### src/rtl/bram_ctrl_pkg.sv
// Shared types and helpers for the BRAM request-side controller.
//   rd_state_t : per-port read FSM states
//   byte_merge : byte-wise select between two words under a byte mask;
//                callers cast their own widths to/from MERGE_MAX_W.
package bram_ctrl_pkg;

    typedef enum logic [1:0] {
        RD_IDLE = 2'd0,
        RD_PEND = 2'd1,
        RD_HOLD = 2'd2
    } rd_state_t;

    localparam int unsigned MERGE_MAX_W = 1024;
    localparam int unsigned MERGE_MAX_B = MERGE_MAX_W / 8;

    // Byte b of the result is new_data[b] when mask[b] is set, else old_data[b].
    function automatic logic [MERGE_MAX_W-1:0] byte_merge(
        input logic [MERGE_MAX_W-1:0] old_data,
        input logic [MERGE_MAX_W-1:0] new_data,
        input logic [MERGE_MAX_B-1:0] mask
    );
        logic [MERGE_MAX_W-1:0] res;
        res = old_data;
        for (int unsigned b = 0; b < MERGE_MAX_B; b++) begin
            if (mask[b]) begin
                res[8*b +: 8] = new_data[8*b +: 8];
            end
        end
        return res;
    endfunction

endpackage

### src/rtl/bram_rd_port_ctrl.sv
// One BRAM read port: valid/ready request handshake, 1-cycle read latency
// absorption, same-cycle write forwarding and a hold register for backpressure.
// Ports:
//   clk_i, rst_ni                 clock, synchronous active-low reset
//   req_valid_i / req_ready_o     request handshake
//   resp_valid_o / resp_ready_i   response handshake, resp_data_o payload
//   wr_valid_i, wr_index_i,
//   wr_byte_en_i, wr_data_i       concurrent write, observed for forwarding
//   req_index_i                   index of the incoming request
//   ren_o                         BRAM read enable (== accept)
//   rdata_i                       BRAM read data, valid the cycle after ren_o
module bram_rd_port_ctrl
    import bram_ctrl_pkg::*;
#(
    parameter  int unsigned DATA_W = 32,
    parameter  int unsigned IDX_W  = 5,
    localparam int unsigned BYTES  = DATA_W / 8
) (
    input  logic              clk_i,
    input  logic              rst_ni,
    input  logic              req_valid_i,
    output logic              req_ready_o,
    input  logic [IDX_W-1:0]  req_index_i,
    output logic              resp_valid_o,
    input  logic              resp_ready_i,
    output logic [DATA_W-1:0] resp_data_o,
    input  logic              wr_valid_i,
    input  logic [BYTES-1:0]  wr_byte_en_i,
    input  logic [IDX_W-1:0]  wr_index_i,
    input  logic [DATA_W-1:0] wr_data_i,
    output logic              ren_o,
    input  logic [DATA_W-1:0] rdata_i
);

    rd_state_t         state_q;
    logic [BYTES-1:0]  fwd_mask_q;
    logic [DATA_W-1:0] fwd_data_q;
    logic [DATA_W-1:0] hold_q;

    logic              accept;
    logic [BYTES-1:0]  fwd_mask_c;
    logic [DATA_W-1:0] merged;

    // Handshake; everything is forced quiet while reset is asserted.
    assign req_ready_o  = rst_ni & ((state_q == RD_IDLE) | resp_ready_i);
    assign accept       = req_valid_i & req_ready_o;
    assign ren_o        = accept;
    assign resp_valid_o = rst_ni & (state_q != RD_IDLE);

    // Bytes written in the issue cycle are missing from the read-first BRAM data.
    assign fwd_mask_c = (wr_valid_i && (wr_index_i == req_index_i)) ? wr_byte_en_i : '0;
    assign merged     = DATA_W'(byte_merge(MERGE_MAX_W'(rdata_i),
                                           MERGE_MAX_W'(fwd_data_q),
                                           MERGE_MAX_B'(fwd_mask_q)));

    assign resp_data_o = (state_q == RD_PEND) ? merged : hold_q;

    // Read FSM with forward capture and hold register.
    always_ff @(posedge clk_i) begin
        if (!rst_ni) begin
            state_q    <= RD_IDLE;
            fwd_mask_q <= '0;
            fwd_data_q <= '0;
            hold_q     <= '0;
        end else begin
            if (accept) begin
                fwd_mask_q <= fwd_mask_c;
                fwd_data_q <= wr_data_i;
            end
            unique case (state_q)
                RD_IDLE: begin
                    if (accept) state_q <= RD_PEND;
                end
                RD_PEND: begin
                    if (resp_ready_i) begin
                        state_q <= accept ? RD_PEND : RD_IDLE;
                    end else begin
                        // BRAM output is only good for one cycle; freeze it here.
                        hold_q  <= merged;
                        state_q <= RD_HOLD;
                    end
                end
                RD_HOLD: begin
                    if (resp_ready_i) state_q <= accept ? RD_PEND : RD_IDLE;
                end
                default: state_q <= RD_IDLE;
            endcase
        end
    end

endmodule

### src/rtl/bram_2r1w_req_ctrl.sv
// Request-side controller for a 2-read/1-write read-first BRAM.
// Two independent read clients (valid/ready) become BRAM read enables with
// 1-cycle latency; writes pass straight through and are forwarded into reads
// issued in the same cycle.
// Ports:
//   CLK, nRST                       clock, synchronous active-low reset
//   rd{0,1}_req_*                   read request handshake + index
//   rd{0,1}_resp_*                  read response handshake + data
//   wr_req_*                        write request (never stalled)
//   bram_port{0,1}_ren/rindex/rdata BRAM read ports
//   bram_wen_byte/windex/wdata      BRAM write port
// Optional: define BRAM_CTRL_STALL_CNT_EN to add rd{0,1}_stall_cnt, saturating
// counts of cycles with a response waiting on a not-ready consumer.
module bram_2r1w_req_ctrl
    import bram_ctrl_pkg::*;
#(
    parameter  int unsigned INNER_WIDTH = 32,
    parameter  int unsigned OUTER_WIDTH = 32,
    localparam int unsigned INDEX_WIDTH = $clog2(OUTER_WIDTH),
    localparam int unsigned BYTE_W      = INNER_WIDTH / 8
) (
    input  logic                   CLK,
    input  logic                   nRST,
    input  logic                   rd0_req_valid,
    output logic                   rd0_req_ready,
    input  logic [INDEX_WIDTH-1:0] rd0_req_index,
    output logic                   rd0_resp_valid,
    input  logic                   rd0_resp_ready,
    output logic [INNER_WIDTH-1:0] rd0_resp_data,
    input  logic                   rd1_req_valid,
    output logic                   rd1_req_ready,
    input  logic [INDEX_WIDTH-1:0] rd1_req_index,
    output logic                   rd1_resp_valid,
    input  logic                   rd1_resp_ready,
    output logic [INNER_WIDTH-1:0] rd1_resp_data,
    input  logic                   wr_req_valid,
    input  logic [BYTE_W-1:0]      wr_req_byte_en,
    input  logic [INDEX_WIDTH-1:0] wr_req_index,
    input  logic [INNER_WIDTH-1:0] wr_req_data,
    output logic                   bram_port0_ren,
    output logic [INDEX_WIDTH-1:0] bram_port0_rindex,
    input  logic [INNER_WIDTH-1:0] bram_port0_rdata,
    output logic                   bram_port1_ren,
    output logic [INDEX_WIDTH-1:0] bram_port1_rindex,
    input  logic [INNER_WIDTH-1:0] bram_port1_rdata,
    output logic [BYTE_W-1:0]      bram_wen_byte,
    output logic [INDEX_WIDTH-1:0] bram_windex,
    output logic [INNER_WIDTH-1:0] bram_wdata
`ifdef BRAM_CTRL_STALL_CNT_EN
    ,
    output logic [31:0]            rd0_stall_cnt,
    output logic [31:0]            rd1_stall_cnt
`endif
);

    // Write passthrough; byte enables are suppressed while in reset.
    assign bram_wen_byte = (nRST && wr_req_valid) ? wr_req_byte_en : '0;
    assign bram_windex   = wr_req_index;
    assign bram_wdata    = wr_req_data;

    assign bram_port0_rindex = rd0_req_index;
    assign bram_port1_rindex = rd1_req_index;

    bram_rd_port_ctrl #(.DATA_W(INNER_WIDTH), .IDX_W(INDEX_WIDTH)) u_rd0 (
        .clk_i        (CLK),
        .rst_ni       (nRST),
        .req_valid_i  (rd0_req_valid),
        .req_ready_o  (rd0_req_ready),
        .req_index_i  (rd0_req_index),
        .resp_valid_o (rd0_resp_valid),
        .resp_ready_i (rd0_resp_ready),
        .resp_data_o  (rd0_resp_data),
        .wr_valid_i   (wr_req_valid),
        .wr_byte_en_i (wr_req_byte_en),
        .wr_index_i   (wr_req_index),
        .wr_data_i    (wr_req_data),
        .ren_o        (bram_port0_ren),
        .rdata_i      (bram_port0_rdata)
    );

    bram_rd_port_ctrl #(.DATA_W(INNER_WIDTH), .IDX_W(INDEX_WIDTH)) u_rd1 (
        .clk_i        (CLK),
        .rst_ni       (nRST),
        .req_valid_i  (rd1_req_valid),
        .req_ready_o  (rd1_req_ready),
        .req_index_i  (rd1_req_index),
        .resp_valid_o (rd1_resp_valid),
        .resp_ready_i (rd1_resp_ready),
        .resp_data_o  (rd1_resp_data),
        .wr_valid_i   (wr_req_valid),
        .wr_byte_en_i (wr_req_byte_en),
        .wr_index_i   (wr_req_index),
        .wr_data_i    (wr_req_data),
        .ren_o        (bram_port1_ren),
        .rdata_i      (bram_port1_rdata)
    );

`ifdef BRAM_CTRL_STALL_CNT_EN
    // Saturating stall counters.
    always_ff @(posedge CLK) begin
        if (!nRST) begin
            rd0_stall_cnt <= '0;
            rd1_stall_cnt <= '0;
        end else begin
            if (rd0_resp_valid && !rd0_resp_ready && (rd0_stall_cnt != '1))
                rd0_stall_cnt <= rd0_stall_cnt + 32'd1;
            if (rd1_resp_valid && !rd1_resp_ready && (rd1_stall_cnt != '1))
                rd1_stall_cnt <= rd1_stall_cnt + 32'd1;
        end
    end
`endif

endmodule

### config.mk
export PLATFORM = asap7
export DESIGN_NAME = bram_2r1w_req_ctrl
export DESIGN_NICKNAME = d
export VERILOG_FILES = /design/src/rtl/bram_ctrl_pkg.sv /design/src/rtl/bram_rd_port_ctrl.sv /design/src/rtl/bram_2r1w_req_ctrl.sv
export SDC_FILE = /design/constraint.sdc
export NUM_CORES = 1
export LEC_CHECK = 0
export BUFFER_PORTS_ARGS = -buffer_cell BUFx4_ASAP7_75t_R
export CORE_UTILIZATION = 35
export CORNER = BC
export DETAILED_ROUTE_END_ITERATION = 8
export GPL_TIMING_DRIVEN = 0
export MAX_ROUTING_LAYER = M5
export SLEW_MARGIN = 10
export SYNTH_ARGS = -nofsm -noshare
export SYNTH_HDL_FRONTEND = slang
export SYNTH_SLANG_ARGS = --single-unit
### constraint.sdc
# times in ps, capacitances in fF
create_clock -name CLK -period 210 [get_ports CLK]
set_input_delay 0 -clock CLK [delete_from_list [all_inputs] [get_ports CLK]]
set_output_delay 0 -clock CLK [all_outputs]
set_load 1 [all_outputs]
### asap7_excerpts/config.mk
# Some lines of asap7/config.mk
# The design's config.mk overrides what is set with ?=.
export DONT_USE_CELLS          = *x1p*_ASAP7* *xp*_ASAP7*
export DONT_USE_CELLS          += SDF* ICG*
export IO_PLACER_H             ?= M4
export IO_PLACER_V             ?= M5
export PLACE_DENSITY ?= 0.60
export MIN_ROUTING_LAYER       ?= M2
export MIN_CLK_ROUTING_LAYER   ?= M4
export MAX_ROUTING_LAYER       ?= M7
### asap7_excerpts/tech.lef
# Some lines of asap7/lef/asap7_tech_1x_201209.lef
LAYER M2
  TYPE ROUTING ;
  DIRECTION HORIZONTAL ;
  WIDTH 0.018 ;
  PITCH 0.045 0.036 ;
END M2
LAYER M3
  TYPE ROUTING ;
  DIRECTION VERTICAL ;
  PITCH 0.036 ;
  WIDTH 0.018 ;
END M3
LAYER M4
  TYPE ROUTING ;
  DIRECTION HORIZONTAL ;
  PITCH 0.048 ;
  WIDTH 0.024 ;
END M4
LAYER M5
  TYPE ROUTING ;
  DIRECTION VERTICAL ;
  PITCH 0.048 ;
  WIDTH 0.024 ;
END M5
LAYER M6
  TYPE ROUTING ;
  DIRECTION HORIZONTAL ;
  PITCH 0.064 ;
  WIDTH 0.032 ;
END M6
LAYER M7
  TYPE ROUTING ;
  DIRECTION VERTICAL ;
  PITCH 0.064 ;
  WIDTH 0.032 ;
  TYPE ROUTING ;
  DIRECTION VERTICAL ;
END M7
# Some lines of asap7/lef/asap7sc7p5t_28_R_1x_220121a.lef
SITE asap7sc7p5t
  CLASS CORE ;
  SIZE 0.054 BY 0.270 ;
END asap7sc7p5t
### asap7_excerpts/setRC.tcl
# Some lines of asap7/setRC.tcl
# kohm/um and fF/um, for estimates until the routed wires are extracted.
set_layer_rc -layer M2 -resistance 4.62311E-02 -capacitance 1.84542E-01
set_layer_rc -layer M3 -resistance 3.63251E-02 -capacitance 1.53955E-01
set_layer_rc -layer M4 -resistance 2.03083E-02 -capacitance 1.89434E-01
set_layer_rc -layer M5 -resistance 1.93005E-02 -capacitance 1.71593E-01
set_layer_rc -layer M6 -resistance 1.18619E-02 -capacitance 1.76146E-01
set_layer_rc -layer M7 -resistance 1.25311E-02 -capacitance 1.47030E-01
set_wire_rc -signal -resistance 3.23151E-02 -capacitance 1.73323E-01
set_wire_rc -clock -resistance 5.13971E-02 -capacitance 1.44549E-01
### asap7_excerpts/cells.lib
/* Excerpt of the cell library that the flow read, with its values unchanged. Cells: for some kinds
   of gate, the type with the most instances after synthesis of run 1. It also covers part of the
   worst setup path after layout of run 1. Some of that path's arcs have their delay table, with
   only the index points near the path's slews and loads. Of an arc's conditions, only those that
   set its delay on the path are kept. Units and nominal conditions, the same in each file, are
   given once. Everything else is left out. */
/* asap7/lib/NLDM/asap7sc7p5t_AO_RVT_FF_nldm_211120.lib.gz */
library (asap7sc7p5t_AO_RVT_FF_nldm_211120) {
  delay_model : table_lookup;
  capacitive_load_unit (1,ff);
  leakage_power_unit : "1pW";
  time_unit : "1ps";
  voltage_unit : "1V";
  nom_temperature : 0;
  nom_voltage : 0.77;
  operating_conditions (PVT_0P77V_0C) {
    process : 1;
    temperature : 0;
    voltage : 0.77;
  }
  cell (AO21x1_ASAP7_75t_R) {
    area : 0.08748;
    leakage_power () {
      value : 82.0151;
    }
    pin (Y) {
      direction : output;
      function : "(A1 * A2) + (B)";
      max_capacitance : 46.08;
    }
    pin (A1) {
      direction : input;
      capacitance : 0.620008;
    }
    pin (A2) {
      direction : input;
      capacitance : 0.634173;
    }
    pin (B) {
      direction : input;
      capacitance : 0.634463;
    }
  }
}
/* asap7/lib/NLDM/asap7sc7p5t_INVBUF_RVT_FF_nldm_220122.lib.gz */
library (asap7sc7p5t_INVBUF_RVT_FF_nldm_211120) {
  lu_table_template (delay_template_7x7_x1) {
    variable_1 : input_net_transition;
    variable_2 : total_output_net_capacitance;
  }
  cell (BUFx6f_ASAP7_75t_R) {
    area : 0.1458;
    pin (Y) {
      direction : output;
      function : "A";
      max_capacitance : 184.32;
      timing () {
        related_pin : "A";
        timing_sense : positive_unate;
        timing_type : combinational;
        cell_fall (delay_template_7x7_x1) {
          index_1 ("10, 20");
          index_2 ("5.76, 11.52, 23.04");
          values ( \
            "14.9841, 17.745, 22.5971", \
            "18.0847, 20.795, 25.6444" \
          );
        }
      }
    }
    pin (A) {
      direction : input;
      capacitance : 1.33316;
    }
  }
  cell (INVx1_ASAP7_75t_R) {
    area : 0.04374;
    pin (Y) {
      direction : output;
      function : "!A";
      max_capacitance : 46.08;
      timing () {
        related_pin : "A";
        timing_sense : negative_unate;
        timing_type : combinational;
        cell_rise (delay_template_7x7_x1) {
          index_1 ("10, 20, 40, 80");
          index_2 ("0.72, 1.44, 2.88");
          values ( \
            "6.61307, 8.77241, 12.5882", \
            "8.68634, 11.5546, 16.0743", \
            "11.5826, 15.3862, 21.4407", \
            "15.5679, 20.7902, 28.861" \
          );
        }
      }
    }
    pin (A) {
      direction : input;
      capacitance : 0.683716;
    }
  }
}
/* asap7/lib/NLDM/asap7sc7p5t_OA_RVT_FF_nldm_211120.lib.gz */
library (asap7sc7p5t_OA_RVT_FF_nldm_211120) {
  lu_table_template (delay_template_7x7_x1) {
    variable_1 : input_net_transition;
    variable_2 : total_output_net_capacitance;
  }
  cell (OA21x2_ASAP7_75t_R) {
    area : 0.10206;
    pin (Y) {
      direction : output;
      function : "(A1 * B) + (A2 * B)";
      max_capacitance : 92.16;
      timing () {
        related_pin : "B";
        timing_sense : positive_unate;
        timing_type : combinational;
        when : "(A1 * !A2)";
        cell_rise (delay_template_7x7_x1) {
          index_1 ("10, 20");
          index_2 ("1.44, 2.88");
          values ( \
            "17.1387, 19.688", \
            "18.9316, 21.4773" \
          );
        }
      }
    }
    pin (A1) {
      direction : input;
      capacitance : 0.618357;
    }
    pin (A2) {
      direction : input;
      capacitance : 0.64849;
    }
    pin (B) {
      direction : input;
      capacitance : 0.636321;
    }
  }
}
/* asap7/lib/NLDM/asap7sc7p5t_SIMPLE_RVT_FF_nldm_211120.lib.gz */
library (asap7sc7p5t_SIMPLE_RVT_FF_nldm_250407) {
  lu_table_template (delay_template_7x7) {
    variable_1 : input_net_transition;
    variable_2 : total_output_net_capacitance;
  }
  cell (NAND2x1_ASAP7_75t_R) {
    area : 0.08748;
    cell_leakage_power : 73.0228;
    leakage_power () {
      value : 73.0228;
    }
    pin (Y) {
      direction : output;
      function : "(!A) + (!B)";
      max_capacitance : 46.08;
      timing () {
        related_pin : "B";
        timing_sense : negative_unate;
        timing_type : combinational;
        cell_rise (delay_template_7x7) {
          index_1 ("5, 10");
          index_2 ("0.72, 1.44");
          values ( \
            "6.22961, 8.31209", \
            "7.80387, 9.91639" \
          );
        }
      }
    }
    pin (A) {
      direction : input;
      capacitance : 1.07898;
    }
    pin (B) {
      direction : input;
      capacitance : 1.08055;
    }
  }
}
/* asap7/lib/NLDM/asap7sc7p5t_SEQ_RVT_FF_nldm_220123.lib */
library (asap7sc7p5t_SEQ_RVT_FF_nldm_220123) {
  lu_table_template (delay_template_7x7) {
    variable_1 : input_net_transition;
    variable_2 : total_output_net_capacitance;
  }
  cell (DFFHQNx1_ASAP7_75t_R) {
    area : 0.2916;
    leakage_power () {
      value : 150.698;
    }
    pin (QN) {
      direction : output;
      function : "IQN";
      max_capacitance : 46.08;
      timing () {
        related_pin : "CLK";
        timing_sense : non_unate;
        timing_type : rising_edge;
        cell_fall (delay_template_7x7) {
          index_1 ("10, 20, 40");
          index_2 ("2.88, 5.76");
          values ( \
            "43.095, 51.954", \
            "45.8049, 54.6668", \
            "49.7248, 58.5865" \
          );
        }
      }
    }
    pin (CLK) {
      direction : input;
      capacitance : 0.52201;
    }
    pin (D) {
      direction : input;
      capacitance : 0.62135;
    }
    ff (IQN,IQNN) {
      clocked_on : "CLK";
      next_state : "!D";
    }
  }
}
== Word level (Yosys, flattened, before mapping) ==
Index checks and enable logic that the tools add are counted.
Operators by class
  bitwise logic cells: 10
  multiplexer cells: 23
  equal/unequal tests: 10
  reductions and logical operators: 11
Operators with widths (count)
  $mux 32: 2
  $mux 8: 8
  $mux 2: 6
  $mux 4: 3
  $pmux 2 s3: 2
  $eq 5x5->1: 2
  $reduce_and 2->1: 4
  $and 1x1->1: 6
  $eq 2x1->1 const B: 2
  $eq 2x2->1 const B: 2
  $logic_not 2->1: 2
  $ne 2x1->1 const B: 2
  $ne 2x2->1 const B: 2
  $reduce_bool 2->1: 2
  $logic_and 1x1->1: 3
  $mux 1: 2
  $not 1->1: 2
  $or 1x1->1: 2
Storage, ports and cells
  logic and storage cells: 62
  register bits: 140
  bits of input ports: 122
  output and inout bits: 121

== Longest topological paths before layout ==
Gate-level depths: netlist of run 1.
  depth in word-level cells: 7
  gate-level depth with buffers: 6
  depth with buffers taken out: 5

== Modules after synthesis ==
Synthesis of run 1 repeated with hierarchy kept, for this count alone.
Unflattened totals
  cell total of the unflattened synthesis: 943
  area total of the unflattened synthesis: 130.214 um^2
By module, submodules not included
  bram_rd_port_ctrl: instances 2, seq. area each 20.412 um^2, cells each 446, area an instance 63.190 um^2
  bram_2r1w_req_ctrl: instances 1, seq. area each 0.000 um^2, cells each 51, area an instance 3.835 um^2

== Worst setup path after synthesis of run 1 ==
No wires, ideal clock.
  path type: reg2reg
  from: register u_rd0.state_q[0]
  to: register u_rd0.fwd_data_q[28]
  path buffers: 1
  period minus slack after synthesis: 165.1 ps
  setup time: 15.0 ps
  cell stages (with the launch flop): 6
  slack: 44.9 ps
  data required time: 195.0 ps
  arrival time: 150.0 ps
  path through: DFFHQNx1 -> AO21x2 -> NAND3x2 -> BUFx3 -> AND3x1 -> AO21x2
Between the ends
  cells in the longest elaborated chain, start to end: 4
Ends and longest elaborated chain
  start: declaration: RTL line bram_rd_port_ctrl.sv:35  | rd_state_t state_q;
  start signal: assignment: RTL line bram_rd_port_ctrl.sv:76  | state_q <= accept ? RD_PEND : RD_IDLE;
  start signal: assignment: RTL line bram_rd_port_ctrl.sv:84  | if (resp_ready_i) state_q <= accept ? RD_PEND : RD_IDLE;
  $logic_not 2->1: RTL line bram_rd_port_ctrl.sv:45  | assign req_ready_o = rst_ni & ((state_q == RD_IDLE) | resp_ready_i);
  $or 1x1->1: RTL line bram_rd_port_ctrl.sv:45
  $and 1x1->1: RTL line bram_rd_port_ctrl.sv:45
  $and 1x1->1: RTL line bram_rd_port_ctrl.sv:46  | assign accept = req_valid_i & req_ready_o;
  end signal: assignment: RTL line bram_rd_port_ctrl.sv:68  | fwd_data_q <= wr_data_i;
  end: declaration: RTL line bram_rd_port_ctrl.sv:37  | logic [DATA_W-1:0] fwd_data_q;
Every way passes these cells.
A chain may end at the register's enable or synchronous reset.

== Worst setup path after layout of run 1 ==
  from: register u_rd1.state_q[0]
  to: output rd1_resp_data[9]
Between the ends
  cells in the longest elaborated chain, start to end: 2
Ends and longest elaborated chain
  start: declaration: RTL line bram_rd_port_ctrl.sv:35
  start signal: assignment: RTL line bram_rd_port_ctrl.sv:76
  start signal: assignment: RTL line bram_rd_port_ctrl.sv:84
  $eq 2x1->1: RTL line bram_rd_port_ctrl.sv:56  | assign resp_data_o = (state_q == RD_PEND) ? merged : hold_q;
  $mux 32: RTL line bram_rd_port_ctrl.sv:56
  end: declaration: RTL line bram_2r1w_req_ctrl.sv:35  | output logic [INNER_WIDTH-1:0] rd1_resp_data,
Every way passes these cells.

== Cells and area after synthesis of run 1, for the excerpt's cell types ==
Cells by type
  DFFHQNx1: count 140, area 40.824 um^2
  NAND2x1: count 133, area 11.635 um^2
  AO21x1: count 116, area 10.148 um^2
  INVx1: count 81, area 3.543 um^2
  OA21x2: count 70, area 7.144 um^2
  BUFx6f: count 5, area 0.729 um^2
  other types (18): count 338, area 32.368 um^2
  all cells: count 883, area 106.390 um^2

== Slew, load and delay along the final worst setup path of run 1 ==
Loads are pin plus wire capacitance. Wire resistance can move a delay away from a plain table lookup.
Launch
  path type: reg2out
  launch clock arrival: 62.2 ps
Arcs
  DFFHQNx1: arc CLK to QN, edges rise to fall, wire delay to the input 0.0 ps, input slew 12.2 ps, output load 3.20 fF, cell delay 44.5 ps
  INVx1: arc A to Y, edges fall to rise, wire delay to the input 0.3 ps, input slew 26.9 ps, output load 1.99 fF, cell delay 14.7 ps
  NAND2x1: arc B to Y, edges rise to fall, wire delay to the input 0.1 ps, input slew 18.7 ps, output load 2.02 fF, cell delay 11.2 ps
  BUFx6f: arc A to Y, edges fall to fall, wire delay to the input 0.1 ps, input slew 14.8 ps, output load 14.83 fF, cell delay 19.5 ps
  BUFx6f: arc A to Y, edges fall to fall, wire delay to the input 3.3 ps, input slew 19.9 ps, output load 6.20 fF, cell delay 18.1 ps
  NAND2x1: arc B to Y, edges fall to rise, wire delay to the input 0.3 ps, input slew 9.2 ps, output load 0.72 fF, cell delay 7.5 ps
  OA21x2: arc B to Y, edges rise to rise, wire delay to the input 0.1 ps, input slew 12.9 ps, output load 0.83 fF, cell delay 16.6 ps
  BUFx4: arc A to Y, edges rise to rise, wire delay to the input 0.1 ps, input slew 6.9 ps, output load 1.17 fF, cell delay 16.9 ps
End of the path
  arrival time: 215.7 ps
  data required time: 210.0 ps
  slack: -5.7 ps

==> summary.md, run 1 <==
| Metric | Value |
|---|---|
| Share of post-route cells with drive strength above 1 | 64.7% |
| Post-synthesis compound-gate area fraction | 26.1% |
| Combinational power share | 26.7% |
| Grt peak-use layer | M2 |
| Register bit total from synthesis | 140 |
| Final worst-path cycle share | 103% |
| CP arrival | 216 ps |
| Dpl hpwl | 2410 um |
| Top cells by area, synth | DFFHQNx1, NAND2x1, AO21x1 |
| Simple-gate area share of the yosys netlist | 23.2% |
| F_max | 4640 MHz |
| Worst-path clk slew | 15 ps |
| Routed WL per cell | 2.17 um |
| CP Class | reg2out |
| Vias in the first global route | 9,680 |
| Total grt overflow | 0 |
| MaxCap Viol Count | 0 |
| Final setup fails | 52 |
| P&R area growth vs syn | 60.7% |
| Syn Area/Cell | 0.120 sq um |
| CP top delay family | buffers and inverters |
| Most common cell after layout, fill and taps aside | BUFx2 |
| Worst Setup End Kind | primary output |
| Crit Path Max Fanout | 9 |
| Final Worst Setup Slack | -5.65 ps |
| Post-synthesis sequential area ratio | 38.4% |
| CTS max path bufs | 2 |
| DR vias/cell | 6.40 |
| M3 Use GR | 21.8% |
| Switching Share | 25.9% |
| Adder-cell area share of the yosys netlist | 0% |
| Pre-antenna DRT Iters | 4 |
| CTS buffer count | 17 |
| Endpoints failing hold | 0 |
| CP startpoint kind | flop |
| Antenna Cells | 0 |
| Cell area after synthesis | 106 sq um |
| Multi-input logic area | 54.2 sq um |
| Status | finished with violations |
| Commonest cells after routing, fill and taps aside | BUFx2, BUFx4, DFFHQNx1 |
| Yosys top cell by area | DFFHQNx1 |
| Slew HR | 82.3% |
| CP bufs+invs | 4 |
| Die ar. | 378 sq um |
| Global Route Usage Sum | 14.1% |
| Gate Count Post-Synth | 883 |
| Largest net degree at the start of global routing | 18 |
| Clk Latency, worst-skew pair | 63 ps |
| CTS tree | done |
| Layout Nets | 1,621 |
| Placer Congestion | 0.632 |
| # port buffers | 242 |
| Least-Margin Pin Slew | 56.6 ps |
| CP Cell Sequence | INVx1 > NAND2x1 > BUFx6f > BUFx6f > NAND2x1 > OA21x2 > BUFx4 |
| M4 usage | 3.78% |
| Clk root buf | BUFx4 |
| Unique cell type count in the Yosys netlist | 24 |
| Initial drt markers | 275 |
| Htree depth | 4 |
| CTS sink cnt | 140 |
| Routed wl M3 | 1720 um |
| Rows | 64 |
| CP max-delay cell | DFFHQNx1 |
| DR vias | 10,503 |
| P_sw | 0.000832 W |
| R2r setup slk | 11 ps |
| Main combinational cell family by area after synthesis | compound AO/OA/AOI/OAI gates |
| I/O Pins | 243 |
| Clock skew | 3.35 ps |
| XOR/XNOR Fraction of Synth Area | 0.904% |
| Slew Limit Fails | 0 |
| PwrDens | 18,800 nW/um^2 |
| Fin crit period | 216 ps |
| Wire length on M4 | 338 um |
| RSZ-0062 raised after global routing | yes |
| Yosys top cell area share | 38.4% |
| Sequential power share | 34.9% |
| Total Power | 0.00322 W |
| Final Util | 56.9% |
| Die outline width | 19.4 um |
| Wire length on M2 | 1410 um |
| Syn Nets | 1,005 |
| DIE HEIGHT | 19.4 um |
| DRC violations left | 0 |
| WHS | 1.09 ps |
| Largest stage delay, worst path | 45 ps |
| Pre-CTS setup slack | 30.4 ps |
| Worst hold path type | in2reg |
| M2 Use GR | 24.7% |
| Antenna Violating Nets Remaining | 0 |
| Fill count | 1,540 |
| Syn. warnings | 1 |
| Required @ worst endpoint | 210 ps |
| FF/Latch Area | 40.8 sq um |
| First-pass GRT wire length | 5130 um |
| Maximum VDD drop | 5500 uV |
| LEAKAGE | 117 nW |
| Failing checks | negative setup slack |
| Post-Route WL | 3560 um |
| Clock Power Share | 38.4% |
| Initial core utilization | 35.4% |
| Core area | 300 sq um |
| Pint | 0.00238 W |
==> worst register-to-register path, stage delays in order, from the launching register on <==
cell and delay [ps]:
DFFHQNx1 39, BUFx3 18, AO21x2 21, NAND3x2 18
BUFx3 24, BUFx3 24, AND3x1 24, AO21x2 12
BUFx2 12
==> worst paths after layout <==
kind                            startpoint                           endpoint  cells past startpoint
min reg2reg  u_rd1.state_q[1]$_SDFFE_PN0P_      u_rd1.state_q[0]$_SDFFE_PN0P_                      1
min                    bram_port0_rdata[4]       u_rd0.hold_q[4]$_SDFFE_PN0P_                      5
max reg2reg  u_rd0.state_q[0]$_SDFFE_PN0P_  u_rd0.fwd_data_q[29]$_SDFFE_PN0P_                      8
max          u_rd1.state_q[0]$_SDFFE_PN0P_                   rd1_resp_data[9]                      7
==> final cells by class <==
| class | count | area share [%] |
|---|---|---|
| plain buffers | 101 | 5.57 |
| clock buffers | 23 | 3.08 |
| clock inverters | 9 | 0.827 |
| inverters | 83 | 2.25 |
| multi-input cells | 557 | 31.7 |
| flip-flops and latches | 140 | 23.9 |
| well taps | 128 | 2.18 |
| repair buffers | 599 | 30.5 |
==> logic make-up (layout without fill, tap and decap cells) <==
logic type                Yosys count  count (layout)
DFF                               140             140
buffers and inverters             186             815
xor gates and xnor gates            6               6
and+or+nand+nor                   275             275
AOI/OAI and AO/OA                 276             276
==> per-stage QoR <==
| stage | TNS (ps) | cell area [sq um] | std cells |
|---|---|---|---|
| 2_1_floorplan | 0 | 106 | 883 |
| 3_3_place_gp | 0 | 135 | 1253 |
| 3_5_place_dp | 0 | 135 | 1253 |
| 4_1_cts | -262 | 162 | 1551 |
| 5_1_grt | -642 | 171 | 1640 |
| 6_report | -162 | 171 | 1640 |
==> cell usage after synthesis <==
cell type  count
NAND3x2        2
AND4x1         2
OR3x1          2
INVx6          1
OA222x2        1
NAND2x1      133
AND5x2         1
BUFx6f         5
OA211x2       64
AO21x1       116
AO21x2        14
DFFHQNx1     140
BUFx2         80
AND3x1        68
AOI22x1        1
INVx4          1
AO32x1         8
AOI211x1       2
XNOR2x2        6
INVx1         81
BUFx4f         8
OA21x2        70
BUFx3         10
AND2x2        67
==> per-layer routing <==
metal	up-vias	share of wire, %
M1	4145	-
M2	5583	40
M3	663	48
M4	112	9.5
M5	0	2.4
M6	0	0
M7	-	0
==> sequential cells by signal (all words and copies together), names as in the netlist <==
register,flops
u_rd1.state_q,2
u_rd0.fwd_data_q,32
u_rd1.fwd_data_q,32
u_rd1.fwd_mask_q,4
u_rd0.state_q,2
u_rd1.hold_q,32
u_rd0.fwd_mask_q,4
u_rd0.hold_q,32
==> power by group through the flow <==
| stage | clock [W] | combinational (W) | sequential, W |
|---|---|---|---|
| 2_1_floorplan | 0 | 0.000396 | 0.00115 |
| 3_3_place_gp | 0 | 0.000664 | 0.00115 |
| 3_5_place_dp | 0 | 0.000664 | 0.00115 |
| 4_1_cts | 0.00124 | 0.000793 | 0.00112 |
| 5_1_grt | 0.00127 | 0.000894 | 0.00112 |
| 6_report | 0.00123 | 0.000859 | 0.00112 |
==> timing repair <==
item,CTS,global route
pin swaps,3,6
gates cloned,0,6
hold buffers,260,76
gates resized for setup,37,66
hold endpoints to repair,140,46
setup buffers,8,7
setup endpoints to repair,66,64
Note: power is estimated with default switching activity, not from simulation.
==> inputs of run 2 (changes only) <==
--- a/config.mk
+++ b/config.mk
@@ -6,11 +6,14 @@
 export NUM_CORES = 1
 export LEC_CHECK = 0
 export BUFFER_PORTS_ARGS = -buffer_cell BUFx4_ASAP7_75t_R
-export CORE_UTILIZATION = 35
+export CELL_PAD_IN_SITES_DETAIL_PLACEMENT = 1
+export CELL_PAD_IN_SITES_GLOBAL_PLACEMENT = 2
+export CORE_UTILIZATION = 33
 export CORNER = BC
 export DETAILED_ROUTE_END_ITERATION = 8
 export GPL_TIMING_DRIVEN = 0
 export MAX_ROUTING_LAYER = M5
+export PLACE_DENSITY_LB_ADDON = 0.1
 export SLEW_MARGIN = 10
 export SYNTH_ARGS = -nofsm -noshare
 export SYNTH_HDL_FRONTEND = slang
==> summary.md, run 2 (synthesis gave the netlist of run 1 again) <==
| Metric | Value |
|---|---|
| Die ar. | 398 sq um |
| Die outline width | 20.0 um |
| Antenna Violating Nets Remaining | 0 |
| Slew HR | 81.3% |
| P_sw | 0.000842 W |
| DR vias | 10,505 |
| Fill count | 2,398 |
| Clk root buf | BUFx4 |
| Post-Route WL | 3910 um |
| Dpl hpwl | 2520 um |
| DR vias/cell | 6.38 |
| CP startpoint kind | flop |
| Most common cell after layout, fill and taps aside | BUFx2 |
| MaxCap Viol Count | 0 |
| Placed Area | 135 sq um |
| Final setup fails | 43 |
| Initial drt markers | 156 |
| CTS tree | done |
| Share of post-route cells with drive strength above 1 | 64.8% |
| I/O Pins | 243 |
| P&R area growth vs syn | 61.0% |
| Fin crit period | 215 ps |
| Htree depth | 4 |
| Min-delay src | bram_port1_rdata[15] |
| DRC violations left | 0 |
| Failing checks | negative setup slack |
| Crit Path Max Fanout | 10 |
| Clk Latency, worst-skew pair | 63 ps |
| Largest net degree at the start of global routing | 18 |
| Clock skew | 3.70 ps |
| Pre-antenna DRT Iters | 4 |
| Antenna Cells | 0 |
| Pint | 0.00241 W |
| First-pass GRT wire length | 5450 um |
| Critical Path Start | u_rd0.state_q[0]$_SDFFE_PN0P_ |
| R2r startpoint | u_rd1.state_q[0]$_SDFFE_PN0P_ |
| CTS buffer count | 17 |
| Initial core utilization | 33.3% |
| Clock Power Share | 38.9% |
| Vias in the first global route | 9,948 |
| Global Route Usage Sum | 14.3% |
| Sequential power share | 34.5% |
| Switching Share | 25.9% |
| Endpoints failing hold | 0 |
| Worst-path clk slew | 14 ps |
| CP arrival | 215 ps |
| Combinational power share | 26.6% |
| WHS | 1.44 ps |
| Least-Margin Pin Slew | 59.9 ps |
| RSZ-0062 raised after global routing | yes |
| CTS sink cnt | 140 |
| Worst Setup End Kind | primary output |
| CP Class | reg2out |
| Slew Limit Fails | 0 |
| LEAKAGE | 117 nW |
| Layout Nets | 1,623 |
| Status | finished with violations |
| PwrDens | 19,000 nW/um^2 |
| Total grt overflow | 0 |
| Commonest cells after routing, fill and taps aside | BUFx2, BUFx4, DFFHQNx1 |
| Routed WL per cell | 2.37 um |
| Rows | 66 |
| Worst hold path type | in2reg |
| Final Worst Setup Slack | -5.42 ps |
| Maximum VDD drop | 6630 uV |
| Total Power | 0.00325 W |
| DIE HEIGHT | 20.0 um |
| # port buffers | 242 |
| F_max | 4640 MHz |
| Final worst-path cycle share | 103% |
| Required @ worst endpoint | 210 ps |
| CTS max path bufs | 2 |
| Final Cell Area | 171 sq um |
| Placer Congestion | 0.604 |
| Core area | 319 sq um |
==> run 2: cell count changes in the layout (fill, tap and decap cells not counted), moves of 2 or more <==
cell,delta
INVx5,+2
BUFx4f,-4
BUFx6f,-3
BUFx4,+2
BUFx2,+6
==> run 2: final timing paths <==
check | cells after the start | endpoint | slack, ps
max | 7 | rd0_resp_data[9] | -5
min | 5 | u_rd1.hold_q[15]$_SDFFE_PN0P_ | 1
max reg2reg | 8 | u_rd1.fwd_mask_q[1]$_SDFFE_PN0P_ | 11
min reg2reg | 1 | u_rd0.state_q[0]$_SDFFE_PN0P_ | 47
==> run 2: layout make-up <==
type | count | area, sq um | area share [%]
buffer | 101 | 9.46 | 5.52
clock buffer | 23 | 5.42 | 3.17
clock inverter | 9 | 1.40 | 0.817
inverter | 83 | 3.88 | 2.26
multi-input combinational | 557 | 54.2 | 31.6
sequential | 140 | 40.8 | 23.8
tap | 132 | 3.85 | 2.25
timing repair buffer | 601 | 52.3 | 30.5
==> run 2: critical path: stages, from the launching register on <==
cell      delay [ps]
DFFHQNx1          42
INVx1             13
NAND2x1           12
BUFx6f            19
BUFx12f           18
NAND2x1            9
OA21x2            17
BUFx4             17
==> run 2: timing repair <==
action,CTS,global route
hold buffers,262,79
endpoints found under the hold margin,140,50
cloned,1,3
gates resized for setup,36,66
setup buffers,11,3
setup endpoints to repair,66,66
pin swaps,2,4
==> run 2: metrics by stage <==
step / setup WS [ps] / instances / utilization [%] / TNS [ps]
after detailed placement: 29.1 / 1257 / 42.2 / 0
after floorplan: 44.9 / 883 / - / 0
final: -5.42 / 1646 / 53.6 / -131
after global routing: -14.9 / 1646 / 53.6 / -670
after CTS: -6.69 / 1562 / 50.9 / -128
after global placement: 30.0 / 1257 / 42.2 / 0
==> run 2: metal layers <==
metal	wire [um]	up-vias	GRT usage, %	part of all wire, %
M1	-	4149	-	-
M2	1480	5730	23.2	38
M3	2060	512	23.7	53
M4	259	114	3.79	6.6
M5	98	0	2.45	2.5
M6	0	0	-	0
M7	0	-	-	0
==> run 2: power by group through the flow <==
| stage | Combinational, W | Clock, W | Sequential (W) |
|---|---|---|---|
| 2_1_floorplan | 0.000396 | 0 | 0.00115 |
| 3_3_place_gp | 0.000667 | 0 | 0.00115 |
| 3_5_place_dp | 0.000667 | 0 | 0.00115 |
| 4_1_cts | 0.000795 | 0.00127 | 0.00112 |
| 5_1_grt | 0.000898 | 0.00130 | 0.00112 |
| 6_report | 0.000864 | 0.00126 | 0.00112 |
